===== src/rtl/mem_line_serializer.sv =====
// Transmit side of the external memory data interface: buffers cache lines and sends each as two
// beats, upper half first. Define MEM_LINE_SERIALIZER_PARITY_EN to add the o_mem_parity output.
module mem_line_serializer #(
  parameter int unsigned EXT_MEM_DATA_WIDTH = 40,
  parameter int unsigned INT_MEM_DATA_WIDTH = 80,
  parameter int unsigned FIFO_DEPTH         = 2
) (
  input  logic                          clk,
  input  logic                          arst,
  input  logic [INT_MEM_DATA_WIDTH-1:0] i_line,
  input  logic                          i_line_valid,
  output logic                          o_line_ready,
  input  logic                          i_ready,
  output logic [EXT_MEM_DATA_WIDTH-1:0] o_mem_data,
  output logic                          o_mem_data_valid,
  output logic                          o_beat_last,
  output logic                          o_busy
`ifdef MEM_LINE_SERIALIZER_PARITY_EN
  ,
  output logic                          o_mem_parity
`endif
);

  localparam int unsigned AddrW = (FIFO_DEPTH > 1) ? $clog2(FIFO_DEPTH) : 1;
  localparam int unsigned PtrW  = AddrW + 1;

  typedef enum logic [1:0] {StIdle, StHi, StLo} state_e;

  state_e                          r_state;
  logic [INT_MEM_DATA_WIDTH-1:0]   r_mem [FIFO_DEPTH];
  logic [PtrW-1:0]                 r_wr_ptr;
  logic [PtrW-1:0]                 r_rd_ptr;
  logic                            r_line_ready;
  logic [EXT_MEM_DATA_WIDTH-1:0]   r_line_lo;
  logic [EXT_MEM_DATA_WIDTH-1:0]   r_mem_data;
  logic                            r_mem_data_valid;
  logic                            r_beat_last;
  logic                            r_busy;

  logic                            w_empty;
  logic                            w_push;
  logic                            w_pop;
  logic [PtrW-1:0]                 w_wr_ptr_nxt;
  logic [PtrW-1:0]                 w_rd_ptr_nxt;
  logic                            w_empty_nxt;
  logic                            w_full_nxt;
  logic                            w_busy_nxt;
  logic [INT_MEM_DATA_WIDTH-1:0]   w_head;

  assign w_empty = (r_wr_ptr == r_rd_ptr);
  assign w_push  = i_line_valid & r_line_ready;
  // Pop whenever the FSM is about to start a fresh line: from idle, or back-to-back out of LO.
  assign w_pop   = ~w_empty & ((r_state == StIdle) | ((r_state == StLo) & i_ready));
  assign w_head  = r_mem[r_rd_ptr[AddrW-1:0]];

  assign w_wr_ptr_nxt = r_wr_ptr + {{AddrW{1'b0}}, w_push};
  assign w_rd_ptr_nxt = r_rd_ptr + {{AddrW{1'b0}}, w_pop};
  assign w_empty_nxt  = (w_wr_ptr_nxt == w_rd_ptr_nxt);
  assign w_full_nxt   = (w_wr_ptr_nxt[PtrW-1] != w_rd_ptr_nxt[PtrW-1]) &&
                        (w_wr_ptr_nxt[AddrW-1:0] == w_rd_ptr_nxt[AddrW-1:0]);
  // Next FSM state is non-idle unless LO completes with nothing left to pop.
  assign w_busy_nxt   = ~w_empty_nxt | w_pop | (r_state == StHi) |
                        ((r_state == StLo) & ~i_ready);

  always_ff @(posedge clk) begin
    if (w_push) begin
      r_mem[r_wr_ptr[AddrW-1:0]] <= i_line;
    end
  end

  always_ff @(posedge clk or posedge arst) begin
    if (arst) begin
      r_wr_ptr     <= '0;
      r_rd_ptr     <= '0;
      r_line_ready <= 1'b0;
    end else begin
      r_wr_ptr     <= w_wr_ptr_nxt;
      r_rd_ptr     <= w_rd_ptr_nxt;
      r_line_ready <= ~w_full_nxt;
    end
  end

`ifdef MEM_LINE_SERIALIZER_PARITY_EN
  logic r_parity;
`endif

  always_ff @(posedge clk or posedge arst) begin
    if (arst) begin
      r_state          <= StIdle;
      r_line_lo        <= '0;
      r_mem_data       <= '0;
      r_mem_data_valid <= 1'b0;
      r_beat_last      <= 1'b0;
      r_busy           <= 1'b0;
`ifdef MEM_LINE_SERIALIZER_PARITY_EN
      r_parity         <= 1'b0;
`endif
    end else begin
      r_busy <= w_busy_nxt;
      unique case (r_state)
        StIdle: begin
          if (w_pop) begin
            r_line_lo        <= w_head[EXT_MEM_DATA_WIDTH-1:0];
            r_mem_data       <= w_head[INT_MEM_DATA_WIDTH-1:EXT_MEM_DATA_WIDTH];
            r_mem_data_valid <= 1'b1;
            r_beat_last      <= 1'b0;
            r_state          <= StHi;
`ifdef MEM_LINE_SERIALIZER_PARITY_EN
            r_parity         <= ^w_head[INT_MEM_DATA_WIDTH-1:EXT_MEM_DATA_WIDTH];
`endif
          end
        end
        StHi: begin
          if (i_ready) begin
            r_mem_data  <= r_line_lo;
            r_beat_last <= 1'b1;
            r_state     <= StLo;
`ifdef MEM_LINE_SERIALIZER_PARITY_EN
            r_parity    <= ^r_line_lo;
`endif
          end
        end
        StLo: begin
          if (w_pop) begin
            r_line_lo        <= w_head[EXT_MEM_DATA_WIDTH-1:0];
            r_mem_data       <= w_head[INT_MEM_DATA_WIDTH-1:EXT_MEM_DATA_WIDTH];
            r_mem_data_valid <= 1'b1;
            r_beat_last      <= 1'b0;
            r_state          <= StHi;
`ifdef MEM_LINE_SERIALIZER_PARITY_EN
            r_parity         <= ^w_head[INT_MEM_DATA_WIDTH-1:EXT_MEM_DATA_WIDTH];
`endif
          end else if (i_ready) begin
            r_mem_data       <= '0;
            r_mem_data_valid <= 1'b0;
            r_beat_last      <= 1'b0;
            r_state          <= StIdle;
`ifdef MEM_LINE_SERIALIZER_PARITY_EN
            r_parity         <= 1'b0;
`endif
          end
        end
        default: begin
          r_mem_data_valid <= 1'b0;
          r_beat_last      <= 1'b0;
          r_state          <= StIdle;
        end
      endcase
    end
  end

  assign o_line_ready     = r_line_ready;
  assign o_mem_data       = r_mem_data;
  assign o_mem_data_valid = r_mem_data_valid;
  assign o_beat_last      = r_beat_last;
  assign o_busy           = r_busy;
`ifdef MEM_LINE_SERIALIZER_PARITY_EN
  assign o_mem_parity     = r_parity;
`endif

endmodule

===== config.mk =====
export PLATFORM = asap7
export DESIGN_NAME = mem_line_serializer
export DESIGN_NICKNAME = d
export VERILOG_FILES = /design/src/rtl/mem_line_serializer.sv
export SDC_FILE = /design/constraint.sdc
export NUM_CORES = 1
export LEC_CHECK = 0
export BUFFER_PORTS_ARGS = -buffer_cell BUFx4_ASAP7_75t_R
export CORE_MARGIN = 1.2
export CORE_UTILIZATION = 63
export CORNER = BC
export CTS_CLUSTER_SIZE = 8
export DETAILED_ROUTE_END_ITERATION = 6
export PLACE_DENSITY = 0.86
export SKIP_LAST_GASP = 1
export SYNTH_ARGS = -nofsm -noshare
export SYNTH_HDL_FRONTEND = slang
export SYNTH_SLANG_ARGS = --single-unit

===== constraint.sdc =====
# times in ps, capacitances in fF
create_clock -name clk -period 490 [get_ports clk]
set_input_delay 98 -clock clk [delete_from_list [all_inputs] [get_ports clk]]
set_output_delay 98 -clock clk [all_outputs]
set_load 1 [all_outputs]

# --- Yosys cells after proc, flatten, opt, wreduce, memory -nomap -nowiden ---
# Memories as Yosys holds them, arrays and structs flattened.
# Cells that the tools add are included.
# W data, S select, Z words.
totals:
  ff_bits: 90
  ram_bits: 160
  inputBits: 84
  out_inout_bits: 44
  mem_count: 1
mem_list:
  columns: ["memory", "depth", "word_bits", "read_ports", "rd_clocked_by_memory_dff", "wr", "line", "source"]
  rows:
  - ["r_mem", 2, 80, 1, 0, 1, "30", "logic [INT_MEM_DATA_WIDTH-1:0] r_mem [FIFO_DEPTH];"]
classes:
  n_addsub: 2
  n_eq_ne: 9
  n_mux: 20
  bitwise_logic: 13
  reduce_logical: 8
ops:
  columns: ["op", "count"]
  rows:
  - ["$mux W40", 4]
  - ["$pmux W40 S3", 1]
  - ["$mux W1", 8]
  - ["$mux W2", 4]
  - ["$pmux W1 S3", 2]
  - ["$pmux W2 S3", 1]
  - ["$reduce_and A3 Y1", 2]
  - ["$not A1 Y1", 5]
  - ["$add A2 B1 Y2", 2]
  - ["$and A1 B1 Y1", 4]
  - ["$eq A2 B2 Y1", 2]
  - ["$ne A2 B2 Y1 const B", 2]
  - ["$or A1 B1 Y1", 4]
  - ["$reduce_and A4 Y1", 1]
  - ["$ne A3 B3 Y1 const B", 1]
  - ["$reduce_bool A3 Y1", 1]
  - ["$eq A2 B1 Y1 const B", 1]
  - ["$eq A2 B2 Y1 const B", 1]
  - ["$logic_not A2 Y1", 1]
  - ["$reduce_and A2 Y1", 1]
  - ["$reduce_or A2 Y1", 1]
  - ["$eq A1 B1 Y1", 1]
  - ["$logic_and A1 B1 Y1", 1]
  - ["$ne A1 B1 Y1", 1]

# --- Depth between registers and ports, before layout ---
# Gate-level depths: netlist of the first run.
logic_depth:
  word_depth: 10
  depth_mapped: 7
  depth_no_buf: 5

# --- Worst setup path after synthesis of the first run ---
# Ideal clock, no wire load.
synth_path:
  path_kind: "input to register"
  from: "in i_ready"
  to: "reg r_line_lo[10]"
  setup_ps: 14.7
  t_arrival_ps: 196.8
  path_slack_ps: 278.6
  path_stages: 5
  cell_sequence: "OAI21x1 AOI21x1 BUFx4f BUFx2 OA21x2"
synth_between:
  elab_chain_cells: 4
synth_lines:
  columns: ["element", "line", "source"]
  rows:
  - ["from (decl)", "13", "input logic i_ready,"]
  - ["$and A1 B1 Y1", "53", "assign w_pop = ~w_empty & ((r_state == StIdle) | ((r_state == StLo) & i_ready));"]
  - ["$or A1 B1 Y1", "53", null]
  - ["$and A1 B1 Y1", "53", null]
  - ["$reduce_and A2 Y1 (no source line)", null, null]
  - ["to (signal assigned)", "103", "r_line_lo <= w_head[EXT_MEM_DATA_WIDTH-1:0];"]
  - ["to (signal assigned)", "125", "r_line_lo <= w_head[EXT_MEM_DATA_WIDTH-1:0];"]
  - ["to (decl)", "34", "logic [EXT_MEM_DATA_WIDTH-1:0] r_line_lo;"]
# No other way between the ends.
# A chain may end at the register's enable or synchronous reset.

# --- Worst setup path in the final report of the first run ---
layout_path:
  from: "reg r_rd_ptr[0]"
  to: "reg r_mem_data[13] (netlist: o_mem_data[13])"
layout_between:
  elab_chain_cells: 5
layout_lines:
  columns: ["element", "line", "source"]
  rows:
  - ["from (decl)", "32", "logic [PtrW-1:0] r_rd_ptr;"]
  - ["from (signal assigned)", "78", "r_rd_ptr <= w_rd_ptr_nxt;"]
  - ["$eq A2 B2 Y1", "50", "assign w_empty = (r_wr_ptr == r_rd_ptr);"]
  - ["$not A1 Y1", "53", null]
  - ["$and A1 B1 Y1", "53", null]
  - ["$ne A3 B3 Y1 (no source line), or another cell as far along", null, null]
  - ["$reduce_and A4 Y1 (no source line) / $pmux W40 S3 (equally long branches)", null, null]
  - ["to (signal assigned)", "104", "r_mem_data <= w_head[INT_MEM_DATA_WIDTH-1:EXT_MEM_DATA_WIDTH];"]
  - ["to (signal assigned)", "115", "r_mem_data <= r_line_lo;"]
  - ["to (signal assigned)", "126", "r_mem_data <= w_head[INT_MEM_DATA_WIDTH-1:EXT_MEM_DATA_WIDTH];"]
  - ["to (decl)", "35", "logic [EXT_MEM_DATA_WIDTH-1:0] r_mem_data;"]
# Parallel ways exist; a longest one is shown, timed or not. The select of a mux whose other input is x is not followed.

==> results.yml, run 1 <==
critical_path:
  worstRegToRegCells: 5
  endpoint_kind: "flop"
  critPathLaunch: "r_rd_ptr[0]"
  cp.required_ps: 541
  start_kind: "flop"
  reg2reg_from: "r_rd_ptr[0]"
  cp_max_fo: 85
  path_class: "reg -> reg"
  ff2ff_setup_slack_ps: 176
  critPathArrivalTime_ps: 365
  r2r_end: "o_mem_data[13]"
  crit_end: "o_mem_data[13]"
die:
  rows: 57
  die_area_um2: 327
  fp.dieW_um: 18.1
  die_y_um: 18.1
  start_util_pct: 64.5
  io-pin-count: 128
  core-area_um2: 240
yosys:
  yosysWarnings: 1
  yosysSeqAreaShare_pct: 51.9
  synth_area_leaders: "DFFHQNx1 (30%), DFFASRHQNx1 (22%), AO21x1 (14%)"
  syn_area_um2: 155
  yosysTopAreaCellShare_pct: 30.1
  synth_area_per_cell_um2: 0.142
  ys_ff_latch: 249
  synthCells: 1093
  synth_cell_types: 30
  yosys.area.top_type: "DFFHQNx1"
clocking:
  clk_latency_ps: 70
  numClockSinks: 249
  ctsResizeCount: 0
  clk_pin_slew_ps: 10
  cts_tree: "done"
  cts_setup_buffers: 0
  holdBufCountCts: 0
  cts_buffers: 37
  clk_path_buf_depth: 3
  cts-root-buf: "BUFx4"
  h-tree-depth: 2
power_and_ir_drop:
  power_switching_mw: 1.58
  switching_share_pct: 33.7
  p_per_area_mw_per_mm2: 26200
  p_leak_nw: 96.7
  comb_power_share_pct: 47.3
  p_clk_share_pct: 15.5
  seq_power_share_pct: 37.2
  max-vdd-ir-drop_v: 0.0135
  p_int_mw: 3.11
  p_total_mw: 4.70
cells_and_area:
  final_util_pct: 74.6
  layout_common_cells: "AO21x1 (244), NOR2x1 (160), DFFHQNx1 (160), BUFx4 (132)"
  diodes: 0
  multiInputGateArea_um2: 64.3
  seq_area_um2: 80.4
  fill_cells: 1200
  finalNonFillerCells: 1420
  final_common_cell: "AO21x1"
  drive_gt1_share_pct: 29.3
  fin_area_um2: 179
  fin_nets: 1361
  area_delta_synth_final_pct: 15.7
drt:
  drc: 0
  routedWlPerCell_um: 1.99
  drtIter0Drc: 242
  dr.pass1.iters: 4
  dr_wl_m4_um: 341
  ant_nets: 0
  viasPerCell: 7.06
  m2_length_um: 1050
  drt-total-wl_um: 2820
  vias: 10000
  wl_m3_um: 1310
timing:
  grt_setup_unrepaired: "false"
  slew_headroom_pct: 26.0
  timing.fmax_ghz: 3.19
  final_period_minus_worst_setup_slack_ps: 314
  drv_slew: 0
  fin_tns_setup_ps: 0
  setup_violations: 0
  finalHoldViolCount: 0
  fin_skew_ps: 5.14
  tightest_slew_ps: 237
  finalCritPeriodShare_pct: 64.1
global_routing:
  grt_pass1_wl_um: 4510
  track_usage_pct: 10.4
  gr-total-overflow: 0
  grt_pass1_vias: 9151
  grt_max_degree: 89
status:
  status: "completed"
placed_design:
  place_inst: 1352
  placed_area_um2: 170
  place_congestion: 0.524
  dp_hpwl_um: 1720
  portBuffers: 127
job:
  maxCapViolations: 0
hold_path:
  min_path_type: "reg -> reg"
==> layout make-up <==
type,instances,share of cell area (%)
tie,89,2.17
clock inverter,2,0.0976
multi-input combinational,673,35.9
timing repair buffer,138,7.93
inverter,89,2.20
tap,114,1.85
sequential,249,44.9
clock buffer,66,5.00
==> cell usage after synthesis <==
library cell,number
AND2x2,42
AND3x1,4
AND4x1,1
AO21x1,244
AOI21x1,3
BUFx2,55
BUFx3,21
BUFx4f,3
BUFx6f,2
DFFASRHQNx1,89
DFFHQNx1,160
INVx1,88
INVx2,1
MAJx2,1
NAND2x1,41
NAND3x1,1
NOR2x1,161
NOR2x2,1
NOR3x1,1
OA211x2,40
OA21x2,41
OAI21x1,1
OAI22x1,40
OR2x2,40
OR4x1,1
OR5x1,2
TIEHIx1,1
XNOR2x1,2
XNOR2x2,5
XOR2x2,1
==> metrics by stage <==
step | hold slack (ps) | worst slack [ps]
6_report | 39.0 | 176
3_3_place_gp | 38.5 | 189
4_1_cts | 39.1 | 189
5_1_grt | 39.9 | 172
3_5_place_dp | 38.6 | 189
2_1_floorplan | 37.4 | 230
==> registers in the layout, summed over array words and instances (netlist names) <==
register / cells
r_mem: 160
r_wr_ptr: 2
r_rd_ptr: 2
r_line_lo: 40
o_mem_data_valid: 1
r_state: 2
o_line_ready: 1
o_busy: 1
o_mem_data: 40
==> metal layers <==
| layer | vias to the layer above | track usage, % | part of all wire [%] |
|---|---|---|---|
| M7 | - | 0 | 0 |
| M6 | 0 | 0 | 0 |
| M5 | 0 | 2.90 | 4.0 |
| M4 | 113 | 2.75 | 12 |
| M3 | 680 | 20.0 | 47 |
| M2 | 5350 | 25.6 | 37 |
| M1 | 3877 | - | - |
==> kinds of logic (layout without fill, tap and decap cells) <==
family | Yosys count | in the layout | synth area share (%)
AOI/OAI and AO/OA | 369 | 369 | 23.6
xor gates and xnor gates | 8 | 8 | 0.847
adders and majority gates | 1 | 1 | 0.0847
buffers and inverters | 170 | 295 | 6.71
DFF | 249 | 249 | 51.9
other | 1 | 89 | 0.0282
and+or+nand+nor | 295 | 295 | 16.9
==> how the worst min path moves through the flow <==
stage                        start        endpoint  slack [ps]  cells after the start
finish              o_mem_data[31]  o_mem_data[31]          39                      1
global route        o_mem_data[16]  o_mem_data[16]          40                      1
CTS                 o_mem_data[31]  o_mem_data[31]          39                      1
detailed placement  o_mem_data[19]  o_mem_data[19]          39                      1
global placement     o_mem_data[8]   o_mem_data[8]          38                      1
floorplan            o_mem_data[0]   o_mem_data[0]          37                      1
==> worst max-delay path, cell delays in order (launching register included) <==
cell and delay, ps:
DFFASRHQNx1 42, BUFx6f 41, INVx2 99, OA211x2 57, AO21x1 19, OAI22x1 11
==> power groups by stage <==
stage	logic (mW)	registers (mW)	clock network, mW
floorplan	1.97	1.73	0
global placement	2.18	1.76	0
detailed placement	2.21	1.76	0
CTS	2.21	1.75	0.732
global route	2.32	1.77	0.757
finish	2.22	1.75	0.729
(Power assumes the default switching activity.)
==> run 2, diff against run 1 <==
--- a/config.mk
+++ b/config.mk
@@ -5,13 +5,14 @@
 export SDC_FILE = /design/constraint.sdc
 export NUM_CORES = 1
 export LEC_CHECK = 0
+export ABC_AREA = 1
 export BUFFER_PORTS_ARGS = -buffer_cell BUFx4_ASAP7_75t_R
 export CORE_MARGIN = 1.2
-export CORE_UTILIZATION = 63
+export CORE_UTILIZATION = 54
 export CORNER = BC
 export CTS_CLUSTER_SIZE = 8
 export DETAILED_ROUTE_END_ITERATION = 6
-export PLACE_DENSITY = 0.86
+export PLACE_DENSITY = 0.78
 export SKIP_LAST_GASP = 1
 export SYNTH_ARGS = -nofsm -noshare
 export SYNTH_HDL_FRONTEND = slang
==> constraint.sdc (replaced) <==
# times in ps, capacitances in fF
create_clock -name clk -period 260 [get_ports clk]
set_input_delay 52 -clock clk [delete_from_list [all_inputs] [get_ports clk]]
set_output_delay 52 -clock clk [all_outputs]
set_load 1 [all_outputs]
==> run 2 against run 1 <==
Against the previous run:
- the run now ends with negative setup slack unresolved
- design area grew 8.4%
- non-clock buffer count up 44
- sequential share of layout area fell by 3.5 points
- maximum frequency is 14% higher
- die area up 22%
- global-route usage fell by 1.3 points
- power up 92%
- core utilization is 10 points lower
==> results.yml, run 2 <==
yosys:
  synth_flop_cell: "DFFHQNx1"
  synth_cell_types: 28
  synth_area_leaders: "DFFHQNx1 (28%), DFFASRHQNx1 (20%), NOR2x1 (13%)"
  synthArstFlopShare_pct: 35.7
  synth_most_common_cell: "NOR2x1"
  yosysSeqAreaShare_pct: 48.2
  yosysWarnings: 1
  yosys.area.top_type: "DFFHQNx1"
  ys_ff_latch: 249
  synthCells: 1229
  yosysTopAreaCellShare_pct: 28.0
  synth_area_per_cell_um2: 0.136
  yosys-top-cells-count: "NOR2x1 (247), INVx1 (170), DFFHQNx1 (160), NAND2x1 (127), AO21x1 (120)"
  syn_area_um2: 167
cells_and_area:
  fin_nets: 1540
  layout_common_cells: "NOR2x1 (246), INVx1 (169), DFFHQNx1 (160), BUFx4 (132), NAND2x1 (127)"
  final_common_cell: "NOR2x1"
  fill_cells: 1582
  diodes: 0
  drive_gt1_share_pct: 23.0
  largest_register_ffs: 160
  area_delta_synth_final_pct: 16.5
critical_path:
  path_class: "reg -> reg"
  endpoint_kind: "flop"
  crit_end: "o_mem_data[11]"
  cp_max_fo: 40
  r2r_end: "o_mem_data[11]"
  worstRegToRegCells: 5
  start_kind: "flop"
  crit_chain: "XOR2x2, OA211x2, BUFx6f, NOR3x1, AOI21x1"
  crit_slowest_cell: "DFFASRHQNx1"
  max_stage_delay_ps: 59
  critPathArrivalTime_ps: 327
  cp.required_ps: 312
  reg2reg_from: "r_rd_ptr[1]"
  critPathLaunch: "r_rd_ptr[1]"
  ff2ff_setup_slack_ps: -15
drt:
  drtIter0Drc: 265
  vias: 10500
  drc: 0
  ant_nets: 0
  drt-total-wl_um: 3010
  viasPerCell: 6.55
  routedWlPerCell_um: 1.87
  dr.pass1.iters: 4
global_routing:
  use_m4_pct: 2.21
  use_m3_pct: 18.0
  grt_pass1_wl_um: 4860
  grt_util_m2_pct: 21.9
  grt_max_degree: 89
  track_usage_pct: 9.12
  grt_pass1_vias: 9734
  gr-max-usage-layer: "M2"
  gr-total-overflow: 0
timing:
  worst_slack_ps: -15.4
  finalCritPeriodShare_pct: 106
  finalHoldViolCount: 0
  grt_setup_unrepaired: "false"
  slew_headroom_pct: 29.3
  setup_violations: 18
  tightest_slew_ps: 226
  final_period_minus_worst_setup_slack_ps: 275
  drv_slew: 0
  whs_ps: 3.26
  timing.fmax_ghz: 3.63
  fin_skew_ps: 4.06
clocking:
  cts_tree: "done"
  cts_setup_buffers: 0
  h-tree-depth: 2
  cts-root-buf: "BUFx4"
  clk_pin_slew_ps: 11
  numClockSinks: 249
  holdBufCountCts: 9
  cts_buffers: 37
  clk_latency_ps: 68
  ctsResizeCount: 0
  clk_path_buf_depth: 3
power_and_ir_drop:
  p_total_mw: 9.00
  p_leak_nw: 101
  max-vdd-ir-drop_v: 0.0161
  p_per_area_mw_per_mm2: 46300
die:
  rows: 64
  fp.dieW_um: 20.0
  die_area_um2: 399
  die_y_um: 20.0
  core-area_um2: 302
  start_util_pct: 55.2
  io-pin-count: 128
placed_design:
  place_congestion: 0.532
  portBuffers: 127
  dp_hpwl_um: 2020
status:
  violations: "negative setup slack"
  status: "finished with violations"
hold_path:
  min_path_type: "in -> reg"
job:
  maxCapViolations: 0
[run 2: cell families after synthesis]
kind of cell	synth area share (%)
AO/OA/AOI/OAI	18.6
buffers and inverters	8.39
flip-flops	48.2
AND/OR/NAND/NOR	24.2
XOR/XNOR	0.577
other	0.0262
[run 2: power by group]
| part | switching [mW] | internal (mW) |
|---|---|---|
| clock network | 0.518 | 0.712 |
| logic | 2.43 | 2.03 |
| registers | 0.524 | 2.78 |
[run 2: through the flow]
stage	cell area, µm²	setup TNS, ps	util (%)	setup WS (ps)	std cells
2_1_floorplan	171	0	-	45.9	1317
3_3_place_gp	185	0	61.1	35.0	1520
3_5_place_dp	185	0	61.1	31.7	1520
4_1_cts	193	0	63.9	28.1	1590
5_1_grt	194	0	64.3	16.6	1606
6_report	194	-176	64.3	-15.4	1606
[run 2: routing by layer]
layer | routed length (µm) | up-vias | part of all wire [%]
M1 | - | 4240 | -
M2 | 1230 | 5662 | 41
M3 | 1420 | 507 | 47
M5 | 110 | 0 | 3.7
M7 | 0 | - | 0
M6 | 0 | 0 | 0
M4 | 250 | 107 | 8.3
[run 2: worst min-delay path by stage]
stage,from,endpoint,slack (ps),cells after the start
final,i_line[13],r_mem[1][13],3,2
after global routing,i_line[61],r_mem[1][61],0.01,2
after CTS,i_line[26],r_mem[1][26],0.3,2
after detailed placement,r_mem[0][2],r_mem[0][2],45,2
after global placement,r_mem[0][2],r_mem[0][2],45,2
after floorplan,r_mem[0][0],r_mem[0][0],44,2
[run 2: cell type report]
cell class              instances  area (µm²)  share of cell area (%)
flip-flops and latches        249        80.4                    41.4
tie cells                      89        3.89                    2.00
clock inverters                 1       0.102                  0.0525
repair buffers                182        18.4                    9.47
clock buffers                  60        7.79                    4.01
well taps                     128        3.73                    1.92
inverters                     172        7.58                    3.90
multi-input cells             725        72.4                    37.3
[run 2: worst max-delay path: cells and delay by family (launching register included)]
family / cells / cell delay, ps
buffers and inverters: 1 / 23
AOI/OAI and AO/OA: 2 / 39
and+or+nand+nor: 1 / 31
xor gates and xnor gates: 1 / 35
DFF: 1 / 59
==> run 3, diff against run 2 <==
--- a/config.mk
+++ b/config.mk
@@ -7,12 +7,14 @@
 export LEC_CHECK = 0
 export ABC_AREA = 1
 export BUFFER_PORTS_ARGS = -buffer_cell BUFx4_ASAP7_75t_R
+export CELL_PAD_IN_SITES_DETAIL_PLACEMENT = 1
+export CELL_PAD_IN_SITES_GLOBAL_PLACEMENT = 1
 export CORE_MARGIN = 1.2
-export CORE_UTILIZATION = 54
+export CORE_UTILIZATION = 43
 export CORNER = BC
 export CTS_CLUSTER_SIZE = 8
 export DETAILED_ROUTE_END_ITERATION = 6
-export PLACE_DENSITY = 0.78
+export PLACE_DENSITY_LB_ADDON = 0.1
 export SKIP_LAST_GASP = 1
 export SYNTH_ARGS = -nofsm -noshare
 export SYNTH_HDL_FRONTEND = slang
==> run 3 against run 2 <==
Against the previous run:
- the run now ends clean
- non-clock buffer count up 52
- design area up 2.7%
- setup slack better by 37 ps
- clock skew up 1.5 ps
- worst hold slack better by 7.9 ps
- sequential share of layout area down 1.1 points
- combinational power about the same
- clock-buffer cell count up 4
- critical endpoint is now r_line_lo[19]
- largest power group unchanged
==> results.yml, run 3 (synthesis results as in run 2) <==
status:
  status: "completed"
hold_path:
  holdCritStartpoint: "i_line[54]"
  holdPathStages: 3
  min_path_type: "in -> reg"
clocking:
  cts_tree: "done"
  cts_buffers: 37
  cts-root-buf: "BUFx4"
  ctsResizeCount: 0
  clk_path_buf_depth: 3
  h-tree-depth: 2
  holdBufCountCts: 82
  cts_setup_buffers: 0
  numClockSinks: 249
  clk_latency_ps: 72
  clk_pin_slew_ps: 11
timing:
  finalCritPeriodShare_pct: 91.7
  drv_slew: 0
  fin_tns_setup_ps: 0
  finalHoldViolCount: 0
  final_period_minus_worst_setup_slack_ps: 238
  setup_violations: 0
  fin_skew_ps: 5.60
  grt_setup_unrepaired: "false"
  timing.fmax_ghz: 4.19
  slew_headroom_pct: 50.9
  tightest_slew_ps: 157
power_and_ir_drop:
  p_per_area_mw_per_mm2: 45500
  max-vdd-ir-drop_v: 0.0132
  p_total_mw: 9.09
  p_leak_nw: 104
die:
  die_y_um: 22.1
  fp.dieW_um: 22.1
  rows: 72
  start_util_pct: 43.8
  io-pin-count: 128
  core-area_um2: 381
  die_area_um2: 488
critical_path:
  critPathArrivalTime_ps: 301
  cp.required_ps: 323
  reg2reg_from: "r_rd_ptr[0]"
  critPathLaunch: "r_rd_ptr[0]"
  endpoint_kind: "flop"
  path_class: "reg -> reg"
  worstRegToRegCells: 5
  start_kind: "flop"
  cp_max_fo: 58
cells_and_area:
  area_delta_synth_final_pct: 19.7
  drive_gt1_share_pct: 25.9
  diodes: 0
  largest_register_ffs: 160
  final_common_cell: "NOR2x1"
  fin_nets: 1592
  layout_common_cells: "NOR2x1 (246), INVx1 (169), DFFHQNx1 (160), BUFx4 (133), NAND2x1 (127)"
global_routing:
  gr-total-overflow: 0
  track_usage_pct: 8.56
  grt_max_degree: 69
  grt_pass1_wl_um: 5430
  grt_pass1_vias: 10700
drt:
  dr.pass1.iters: 4
  wl_m3_um: 1650
  routedWlPerCell_um: 2.02
  m2_length_um: 1450
  drc: 0
  vias: 10700
  drt-total-wl_um: 3400
  dr_wl_m4_um: 180
  drtIter0Drc: 250
  viasPerCell: 6.34
  ant_nets: 0
placed_design:
  portBuffers: 127
  place_congestion: 0.536
  dp_hpwl_um: 2220
job:
  maxCapViolations: 0
[run 3: cell count changes in the layout (fill, tap and decap cells not counted)]
cell / before / now
BUFx2: 48 / 107
BUFx24: 1 / 2
BUFx3: 18 / 8
BUFx4: 132 / 133
BUFx6f: 11 / 14
BUFx8: 32 / 34
INVx3: 1 / 2
[run 3: path summary, 6_finish.rpt]
kind / endpoint / slack [ps]
worst max-delay path: r_line_lo[19] / 22
worst min-delay path: r_mem[1][54] / 11
worst max register to register: r_line_lo[19] / 22
worst min register to register: r_line_lo[10] / 44
max in group asynchronous: r_line_lo[19] / 181
min in group asynchronous: o_mem_data[31] / 12
[run 3: per-stage QoR]
| stage | instance area, µm² | util, % | worst slack [ps] | cells | hold WS (ps) |
|---|---|---|---|---|---|
| 5_1_grt | 200 | 52.4 | 13.0 | 1679 | 4.81 |
| 4_1_cts | 200 | 52.4 | 21.0 | 1678 | 1.59 |
| 3_5_place_dp | 185 | 48.6 | 28.9 | 1530 | 45.0 |
| 3_3_place_gp | 185 | 48.6 | 33.7 | 1530 | 44.7 |
| 2_1_floorplan | 171 | - | 45.9 | 1317 | 44.1 |
| 6_report | 200 | 52.4 | 21.6 | 1679 | 11.1 |
[run 3: critical path, stage by stage, from the launching register on]
cell	delay, ps
DFFASRHQNx1	53
BUFx6f	35
INVx1	40
NOR2x1	24
BUFx3	31
AO221x1	30
[run 3: report_power, final]
group          internal, mW  total [mW]  switching, mW
Combinational          2.03        4.47           2.44
Clock                 0.763        1.31          0.542
Sequential             2.78        3.31          0.528
Total                  5.58        9.09           3.51
[run 3: layout make-up]
cell class / count / area, µm²
flip-flops and latches: 249 / 80.4
well taps: 144 / 4.20
tie cells: 89 / 3.89
repair buffers: 234 / 22.6
inverters: 172 / 7.58
multi-input cells: 725 / 72.4
clock buffers: 64 / 8.31
fillers: 2607 / 181
clock inverters: 2 / 0.175
[run 3: per-layer routing]
layer | track usage [%] | part of all wire [%] | up-vias
M1 | - | - | 4349
M2 | 19.7 | 43 | 5847
M3 | 17.5 | 49 | 338
M4 | 2.04 | 5.3 | 119
M5 | 2.40 | 3.5 | 0
M6 | 0 | 0 | 0
M7 | 0 | 0 | -
